[config.mk]
export PLATFORM = asap7
export DESIGN_NAME = fifo_syn
export DESIGN_NICKNAME = d
export VERILOG_FILES = /design/src/rtl/fifo_syn.sv
export SDC_FILE = /design/constraint.sdc
export NUM_CORES = 1
export LEC_CHECK = 0
export ABC_AREA = 1
export CAP_MARGIN = 20
export CORE_UTILIZATION = 50
export CORNER = TC
export CTS_CLUSTER_SIZE = 28
export DETAILED_ROUTE_END_ITERATION = 16
export DONT_BUFFER_PORTS = 1
export PLACE_DENSITY = 0.68
export SYNTH_ARGS = -nofsm -noshare
export SYNTH_HDL_FRONTEND = slang
export SYNTH_SLANG_ARGS = --single-unit
[constraint.sdc]
# times in ps, capacitances in fF
create_clock -name clk -period 950 [get_ports clk]
set_clock_uncertainty 15 [all_clocks]
set_input_delay 190 -clock clk [delete_from_list [all_inputs] [get_ports clk]]
set_output_delay 190 -clock clk [all_outputs]
set_load 5 [all_outputs]
[src/rtl/fifo_syn.sv]
// fifo_syn: single-clock FIFO, DEPTH x WIDTH, registered read port.
// Ports: clk, rst_n (sync, active-high), wr, rd, data in; q, full, empty out.
module fifo_syn #(
  parameter int WIDTH = 8,
  parameter int DEPTH = 8
) (
  input  logic             clk,
  input  logic             rst_n,
  input  logic             wr,
  input  logic             rd,
  input  logic [WIDTH-1:0] data,
  output logic [WIDTH-1:0] q,
  output logic             full,
  output logic             empty
);

  localparam int ADDR = $clog2(DEPTH);

  logic [WIDTH-1:0] mem [DEPTH];
  logic [ADDR:0]    wptr;
  logic [ADDR:0]    rptr;
  logic             do_wr;
  logic             do_rd;

  // Extra MSB on each pointer tells full apart from empty.
  assign empty = (wptr == rptr);
  assign full  = (wptr[ADDR-1:0] == rptr[ADDR-1:0]) &&
                 (wptr[ADDR] != rptr[ADDR]);

  // A read frees a slot on the same edge, so a write
  // into a full FIFO is taken when paired with a read.
  assign do_rd = rd && !empty;
  assign do_wr = wr && (!full || do_rd);

  always_ff @(posedge clk) begin
    if (rst_n) begin
      wptr <= '0;
      rptr <= '0;
      q    <= '0;
    end else begin
      if (do_wr) begin
        wptr <= wptr + 1'b1;
      end
      if (do_rd) begin
        q    <= mem[rptr[ADDR-1:0]];
        rptr <= rptr + 1'b1;
      end
    end
  end

  // Storage has no reset; only the write is blocked while reset is asserted.
  always_ff @(posedge clk) begin
    if (!rst_n && do_wr) begin
      mem[wptr[ADDR-1:0]] <= data;
    end
  end

endmodule

==> results of run 1 <==
-- per-layer routing --
metal,up-vias,track usage [%]
M1,1772,-
M2,2559,21.5
M3,192,18.8
M4,18,3.01
M5,0,1.59
M6,0,0
M7,-,0
-- sequential cells by signal, indices dropped and copies added, names as in the netlist --
| register | flops |
|---|---|
| q | 8 |
| wptr | 4 |
| rptr | 4 |
| mem | 64 |
-- per-stage QoR --
| step | cells | cell area [µm²] | setup slack (ps) | hold WS [ps] | utilization, % |
|---|---|---|---|---|---|
| 2_1_floorplan | 579 | 74.3 | 493 | 46.2 | - |
| 3_3_place_gp | 627 | 73.0 | 379 | 47.6 | 50.6 |
| 3_5_place_dp | 627 | 73.0 | 374 | 47.6 | 50.6 |
| 4_1_cts | 642 | 74.4 | 438 | 47.8 | 51.6 |
| 5_1_grt | 642 | 74.4 | 426 | 49.8 | 51.6 |
| 6_report | 642 | 74.4 | 431 | 48.2 | 51.6 |
-- worst max-delay path by stage --
stage | cells after the start | endpoint | start | slack [ps]
after floorplan | 8 | mem[1][6]$_DFFE_PP_ | rst_n | 493
final | 5 | mem[1][6]$_DFFE_PP_ | rst_n | 431
after CTS | 4 | full | rptr[1]$_SDFFE_PP0P_ | 438
after global placement | 5 | mem[1][6]$_DFFE_PP_ | rst_n | 379
after detailed placement | 5 | mem[1][6]$_DFFE_PP_ | rst_n | 374
after global routing | 5 | mem[1][6]$_DFFE_PP_ | rst_n | 426
-- worst max-delay path, cell delays in order --
cell and delay, ps:
INVx1 37, AND3x1 125, INVx1 137, OAI21x1 49, NAND2x2 12
-- synth_stat cells --
cell type,number,share of area [%]
AOI211x1,2,0.47
BUFx10,1,0.27
OR3x1,1,0.12
AO21x1,49,5.8
NAND2x1,81,9.5
XOR2x1,1,0.24
XOR2x2,4,0.86
AND3x1,4,0.47
NOR2x2,3,0.59
NAND3x1,64,14
OR2x2,1,0.12
BUFx2,30,2.9
INVx1,86,5.1
XNOR2x2,1,0.22
OA21x2,2,0.27
DFFHQNx1,80,31
AND3x4,1,0.27
NAND2x2,33,6.5
BUFx12f,2,0.71
NOR2x1,16,1.9
BUFx3,3,0.35
AOI21x1,27,4.2
BUFx6f,6,1.2
INVx2,2,0.16
OAI21x1,75,12
XNOR2x1,3,0.71
AND2x2,1,0.12
-- kinds of logic (layout without fill, tap and decap cells) --
family	count (synthesis)	count (layout)	share of synthesized area, %
DFF	80	80	31.4
AOI/OAI and AO/OA	155	155	22.5
and+or+nand+nor	205	205	33.4
xor gates and xnor gates	9	9	2.02
buffers and inverters	130	105	10.7
-- layout make-up --
cell class / instances / share of cell area [%]
clock buffer: 15 / 1.94
inverter: 88 / 5.21
multi-input combinational: 369 / 57.8
sequential: 80 / 31.3
tap: 88 / 3.45
timing repair buffer: 2 / 0.235
-- power by group --
part	switching (W)	internal, W
Clock	0.0000327	0.0000250
Combinational	0.0000529	0.0000288
Sequential	0.00000703	0.000124
==> results.json, run 1 <==
{
  "status": "completed",
  "rsz0062_at_grt": "false",
  "wirelength_mm": 1.45,
  "ys_seq_area_share_pct": 31.4,
  "gp_congestion": 0.584,
  "worst_setup_path_end_kind": "flip-flop",
  "hp-start": "mem[3][1]$_DFFE_PP_",
  "synth_cells": 579,
  "period_share_pct": 54.6,
  "m4RoutedLength_um": 129,
  "hold_path_class": "flip-flop to flip-flop",
  "path_class": "input port to flip-flop",
  "gr-total-overflow": 0,
  "antenna_left": 0,
  "rr_worst_depth": 7,
  "reg2reg_from": "rptr[1]$_SDFFE_PP0P_",
  "reg2reg_to": "mem[3][7]$_DFFE_PP_",
  "slew_violations": 0,
  "regArea_um2": 23.3,
  "die_area_um2": 201,
  "die_h_um": 14.2,
  "final_cell_mix": "INVx1, NAND2x1, DFFHQNx1",
  "syn_nets": 591,
  "vias": 4541,
  "tritoncts": "built",
  "startpoint_type": "input port",
  "total_power_w": 0.000270,
  "cap_viol_max_count": 0,
  "io_pins": 22,
  "clk_pin_slew_ps": 23,
  "power.leakage_nw": 57.2,
  "nets": 562,
  "vdd_drop_max_v": 0.000942,
  "grt_use_total_pct": 9.27,
  "port-buffer-count": 0,
  "fillers": 796,
  "wl_per_cell_um": 2.25,
  "min_period_ps": 519,
  "yosysWarnings": 1,
  "numCtsBuffers": 9,
  "die_x_um": 14.2,
  "cts_sinks": 80,
  "rows": 44,
  "start_util_pct": 51.5,
  "ys_seq_elements": 80,
  "ys_types": 27,
  "worst-path-max-fanout": 17,
  "arrival_ps": 562,
  "multiInputGateArea_um2": 43.1,
  "hold_buffers": 0,
  "m2Wirelength_um": 573,
  "insertion_delay_ps": 65,
  "area_growth_pct": 0.177,
  "hold_violations": 0,
  "power.density_nw_per_um2": 3630,
  "layout_commonest_cell": "INVx1",
  "worstHoldEndpoint": "mem[3][1]$_DFFE_PP_",
  "highest_layer": "M5",
  "slew_headroom_pct": 27.9,
  "firstDrtPassIters": 4,
  "vias_per_cell": 7.07,
  "grt_pass1_vias": 4172,
  "drive_above_1_share_pct": 11.7,
  "drtIter0Drc": 83,
  "clockBufferDepth": 2,
  "cts_setup_buffers": 0,
  "wl_m3_um": 726,
  "avgSynthCellArea_um2": 0.128,
  "hpwl_mm": 1.01,
  "cts_resized": 0,
  "grt_max_degree": 38,
  "h-tree-depth": 3,
  "cts_root_buf": "BUFx4",
  "grt_pass1_wl_mm": 2.25,
  "min_delay_path_depth": 3,
  "tns_ps": 0,
  "finalSetupViolCount": 0,
  "core_area_um2": 144,
  "max_freq_ghz": 1.93,
  "syn-cell-area_um2": 74.3,
  "required_ps": 994,
  "tightest_slew_ps": 231,
  "r2r_setup_slack_ps": 441,
  "drc": 0,
  "n_antenna_cell": 0
}
No activity file was read; power rests on OpenSTA's default activity.
==> run 2: changes to the inputs <==
- PLACE_DENSITY: 0.68 -> 0.7
- clock period: 950 -> 420 ps (I/O delays scaled with it)
==> run 2 against run 1 <==
  * Worst setup slack got worse by 390 ps
  * Total power increased by 140%
  * Non-clock buffer count increased by 12
  * First-iteration DRC count decreased by 33%
  * Utilization increased by 1.0 points
  * Clock power increased to 2.7 times the previous value
==> results.json, run 2 (synthesis gave the netlist of run 1 again) <==
{
  "drtIter0Drc": 56,
  "hold_path_class": "input port to flip-flop",
  "rows": 44,
  "period_share_pct": 89.9,
  "p_sw_share_pct": 33.5,
  "hpwl_um": 983,
  "grt_pass1_vias": 4248,
  "dp_slack_ps": 46.2,
  "die_x_um": 14.2,
  "required_ps": 466,
  "insertion_delay_ps": 66,
  "p_seq_share_pct": 46.2,
  "reg2reg_from": "wptr[1]$_SDFFE_PP0P_",
  "hold_violations": 0,
  "path_class": "flip-flop to flip-flop",
  "power.density_nw_per_um2": 8390,
  "layout_commonest_cell": "INVx1",
  "combPwrFrac_pct": 29.7,
  "cts_setup_buffers": 0,
  "finalSetupViolCount": 0,
  "wl_per_cell_um": 2.17,
  "final_cells": 654,
  "p_int_w": 0.000423,
  "grt_pass1_wl_mm": 2.24,
  "vdd_drop_max_v": 0.00202,
  "rsz0062_at_grt": "false",
  "tightest_slew_ps": 203,
  "regArea_um2": 23.3,
  "cts_sinks": 80,
  "power.share.clock_pct": 24.1,
  "vias_per_cell": 7.05,
  "antenna_left": 0,
  "h-tree-depth": 3,
  "largest_reg_flops": 64,
  "numCtsBuffers": 9,
  "start_util_pct": 51.5,
  "die_area_um2": 201,
  "dp.cells": 638,
  "gp_congestion": 0.555,
  "gr-total-overflow": 0,
  "power.leakage_nw": 59.8,
  "grt_use_total_pct": 9.26,
  "fin_ws_ps": 42.3,
  "firstDrtPassIters": 3,
  "grt_max_degree": 37,
  "slew_headroom_pct": 36.6,
  "worst-path-max-fanout": 10,
  "total_power_w": 0.000637,
  "tns_ps": 0,
  "area_growth_pct": 2.12,
  "multiInputGateArea_um2": 43.1,
  "clk_pin_slew_ps": 24,
  "n_antenna_cell": 0,
  "tritoncts": "built",
  "port-buffer-count": 0,
  "drive_above_1_share_pct": 13.6,
  "cap_viol_max_count": 0,
  "io_pins": 22,
  "switching_power_w": 0.000214,
  "wirelength_mm": 1.42,
  "drc": 0,
  "startpoint_type": "flip-flop",
  "final_cell_mix": "INVx1, NAND2x1, DFFHQNx1",
  "fin_util_pct": 52.6,
  "cts_root_buf": "BUFx4",
  "nets": 574,
  "slew_violations": 0,
  "max_freq_ghz": 2.65,
  "arrival_ps": 424,
  "hp-start": "data[2]",
  "core_area_um2": 144,
  "fillers": 743,
  "worst_setup_path_end_kind": "flip-flop",
  "clockBufferDepth": 2,
  "vias": 4609,
  "critPathLaunch": "wptr[1]$_SDFFE_PP0P_",
  "status": "completed",
  "die_h_um": 14.2,
  "min_period_ps": 378
}
run 2: cell count changes in the layout (fill, tap and decap cells not counted), sizes merged:
cell  delta
INV      +1
BUF     +11
run 2: power groups by stage:
stage | combinational (W) | sequential (W) | clock (W)
global route | 0.000199 | 0.000296 | 0.000162
global placement | 0.000187 | 0.000304 | 0
CTS | 0.000190 | 0.000294 | 0.000154
detailed placement | 0.000188 | 0.000304 | 0
finish | 0.000189 | 0.000294 | 0.000153
floorplan | 0.000183 | 0.000302 | 0
run 2: worst paths after layout:
check	endpoint	slack, ps	depth (start not counted)
min	mem[0][2]$_DFFE_PP_	7	2
max	mem[3][6]$_DFFE_PP_	42	7
max reg2reg	mem[3][6]$_DFFE_PP_	42	7
min reg2reg	mem[2][1]$_DFFE_PP_	48	3
run 2: cell type report:
class / count / share of cell area [%]
clock buffers: 14 / 2.27
clock inverters: 1 / 0.0961
inverters: 88 / 5.11
multi-input cells: 369 / 56.7
flip-flops and latches: 80 / 30.7
well taps: 88 / 3.38
repair buffers: 14 / 1.67
run 2: what timing repair did:
| item | in CTS | in global routing |
|---|---|---|
| hold buffers | 1 | 0 |
| resized for setup | 0 | 0 |
| endpoints found under the hold margin | 10 | 0 |
run 2: routing by layer:
| metal | track usage (%) | routed length (µm) |
|---|---|---|
| M2 | 22.5 | 589 |
| M5 | 2.22 | 26 |
| M6 | 0 | 0 |
| M3 | 17.7 | 668 |
| M4 | 2.69 | 137 |
| M7 | 0 | 0 |
run 2: critical path, stage by stage (launching register included):
cell and delay, ps:
DFFHQNx1 82, XOR2x2 39, NOR2x1 17, NAND2x1 17, OAI21x1 54, NOR2x1 87
NAND3x1 45, NAND2x2 11
run 2: per-stage QoR:
stage	hold WS [ps]	instance area [µm²]
2_1_floorplan	46.2	74.3
3_3_place_gp	47.2	74.0
3_5_place_dp	48.1	74.0
4_1_cts	6.39	75.9
5_1_grt	2.22	75.9
6_report	6.81	75.9
==> run 3: changes to the inputs <==
- RECOVER_POWER: unset -> 25
==> run 3 against run 2 <==
  * Worst setup slack better by 1.5 ps
  * Largest power group unchanged
  * Global-route usage stayed put
  * Worst hold slack unchanged
  * Via count is the same
  * Maximum frequency rose by 0.39%
  * Sequential share of layout area about the same
  * Register-to-register slack about the same
==> results.json, run 3 (synthesis gave the netlist of run 1 again) <==
{
  "core_area_um2": 144,
  "combPwrFrac_pct": 29.7,
  "reg2reg_to": "mem[3][6]$_DFFE_PP_",
  "highest_layer": "M5",
  "layout_commonest_cell": "INVx1",
  "gr-total-overflow": 0,
  "path_class": "flip-flop to flip-flop",
  "r2r_setup_slack_ps": 44,
  "grt_pass1_wl_mm": 2.24,
  "vias": 4609,
  "wl_m3_um": 668,
  "tritoncts": "built",
  "hold_violations": 0,
  "finalSetupViolCount": 0,
  "grt_max_degree": 37,
  "insertion_delay_ps": 66,
  "io_pins": 22,
  "numCtsBuffers": 9,
  "max_freq_ghz": 2.66,
  "tightest_slew_ps": 203,
  "p_seq_share_pct": 46.2,
  "p_int_w": 0.000423,
  "slew_headroom_pct": 36.6,
  "min_period_ps": 376,
  "tns_ps": 0,
  "wl_per_cell_um": 2.17,
  "period_share_pct": 89.6,
  "dp_slack_ps": 46.2,
  "cts_root_buf": "BUFx4",
  "antenna_left": 0,
  "fin_ws_ps": 43.8,
  "power.leakage_nw": 59.7,
  "firstDrtPassIters": 3,
  "die_area_um2": 201,
  "rows": 44,
  "hpwl_um": 983,
  "port-buffer-count": 0,
  "fillers": 744,
  "n_antenna_cell": 0,
  "start_util_pct": 51.5,
  "gp_congestion": 0.555,
  "grt_use_total_pct": 9.26,
  "switching_power_w": 0.000214,
  "m2Wirelength_um": 588,
  "p_sw_share_pct": 33.6,
  "hp-start": "data[2]",
  "area_growth_pct": 2.06,
  "worstHoldEndpoint": "mem[0][2]$_DFFE_PP_",
  "clk_pin_slew_ps": 24,
  "required_ps": 466,
  "m4RoutedLength_um": 137,
  "rr_worst_depth": 7,
  "worst-path-max-fanout": 10,
  "min_delay_path_depth": 2,
  "vias_per_cell": 7.05,
  "startpoint_type": "flip-flop",
  "clockBufferDepth": 2,
  "power.share.clock_pct": 24.1,
  "grt_pass1_vias": 4248,
  "worst_setup_path_end_kind": "flip-flop",
  "arrival_ps": 422,
  "h-tree-depth": 3,
  "die_x_um": 14.2,
  "wirelength_mm": 1.42,
  "drc": 0,
  "slew_violations": 0,
  "power.density_nw_per_um2": 8390,
  "rsz0062_at_grt": "false",
  "nets": 574,
  "hold_path_class": "input port to flip-flop",
  "drive_above_1_share_pct": 13.4,
  "largest_reg_flops": 64,
  "vdd_drop_max_v": 0.00202,
  "status": "completed",
  "reg2reg_from": "wptr[1]$_SDFFE_PP0P_",
  "die_h_um": 14.2,
  "final_cell_mix": "INVx1, NAND2x1, DFFHQNx1",
  "drtIter0Drc": 56,
  "cap_viol_max_count": 0,
  "cts_sinks": 80
}
## run 3: changes by cell type in the layout (fill, tap and decap cells not counted)
cell and delta:
INVx2 -1, BUFx2 +2, BUFx3 -2, INVx1 +1
## run 3: worst max-delay path by stage
| stage | to | cells past startpoint | slack (ps) | startpoint |
|---|---|---|---|---|
| floorplan | mem[5][0]$_DFFE_PP_ | 9 | 59 | wptr[0]$_SDFFE_PP0P_ |
| global placement | mem[3][6]$_DFFE_PP_ | 7 | 49 | wptr[1]$_SDFFE_PP0P_ |
| detailed placement | mem[3][6]$_DFFE_PP_ | 7 | 46 | wptr[1]$_SDFFE_PP0P_ |
| CTS | mem[3][6]$_DFFE_PP_ | 7 | 43 | rptr[2]$_SDFFE_PP0P_ |
| global route | full | 5 | 33 | wptr[1]$_SDFFE_PP0P_ |
| finish | mem[3][6]$_DFFE_PP_ | 7 | 44 | wptr[1]$_SDFFE_PP0P_ |
## run 3: area by class of cell
cell class,instances,area [µm²],area share [%]
multi-input combinational,369,43.1,56.8
sequential,80,23.3,30.8
inverter,88,3.86,5.09
tap,88,2.57,3.38
clock buffer,14,1.72,2.27
timing repair buffer,14,1.24,1.63
clock inverter,1,0.0729,0.0961
## run 3: metrics by stage
step                hold WS (ps)  instance area [µm²]  total power, W  utilization, %  cells
CTS                         6.39                 75.9        0.000638            52.6    654
floorplan                   46.2                 74.3        0.000485               -    579
finish                      6.81                 75.8        0.000636            52.5    654
global route                2.22                 75.8        0.000656            52.5    654
detailed placement          48.1                 74.0        0.000492            51.3    638
global placement            47.2                 74.0        0.000490            51.3    638
## run 3: what timing repair did
item                      CTS  global route
setup buffers               0             0
gates resized for setup     0             0
hold endpoints to repair   10             0
hold buffers                1             0
## run 3: power groups by stage
stage	Clock (W)	Sequential [W]	Combinational, W
final	0.000153	0.000294	0.000189
after global routing	0.000162	0.000296	0.000198
after CTS	0.000154	0.000294	0.000190
after detailed placement	0	0.000304	0.000188
after global placement	0	0.000304	0.000187
after floorplan	0	0.000302	0.000183
## run 3: metal layers
layer | up-vias | GRT usage, %
M7 | - | 0
M6 | 0 | 0
M5 | 0 | 2.22
M4 | 21 | 2.69
M3 | 246 | 17.7
M2 | 2547 | 22.5
M1 | 1795 | -
## run 3: critical path: stages (launching register included)
cell and delay (ps):
DFFHQNx1 82, XOR2x2 39, NOR2x1 17, AOI21x1 17, OAI21x1 53, NOR2x1 87, NAND3x1 45, NAND2x2 11
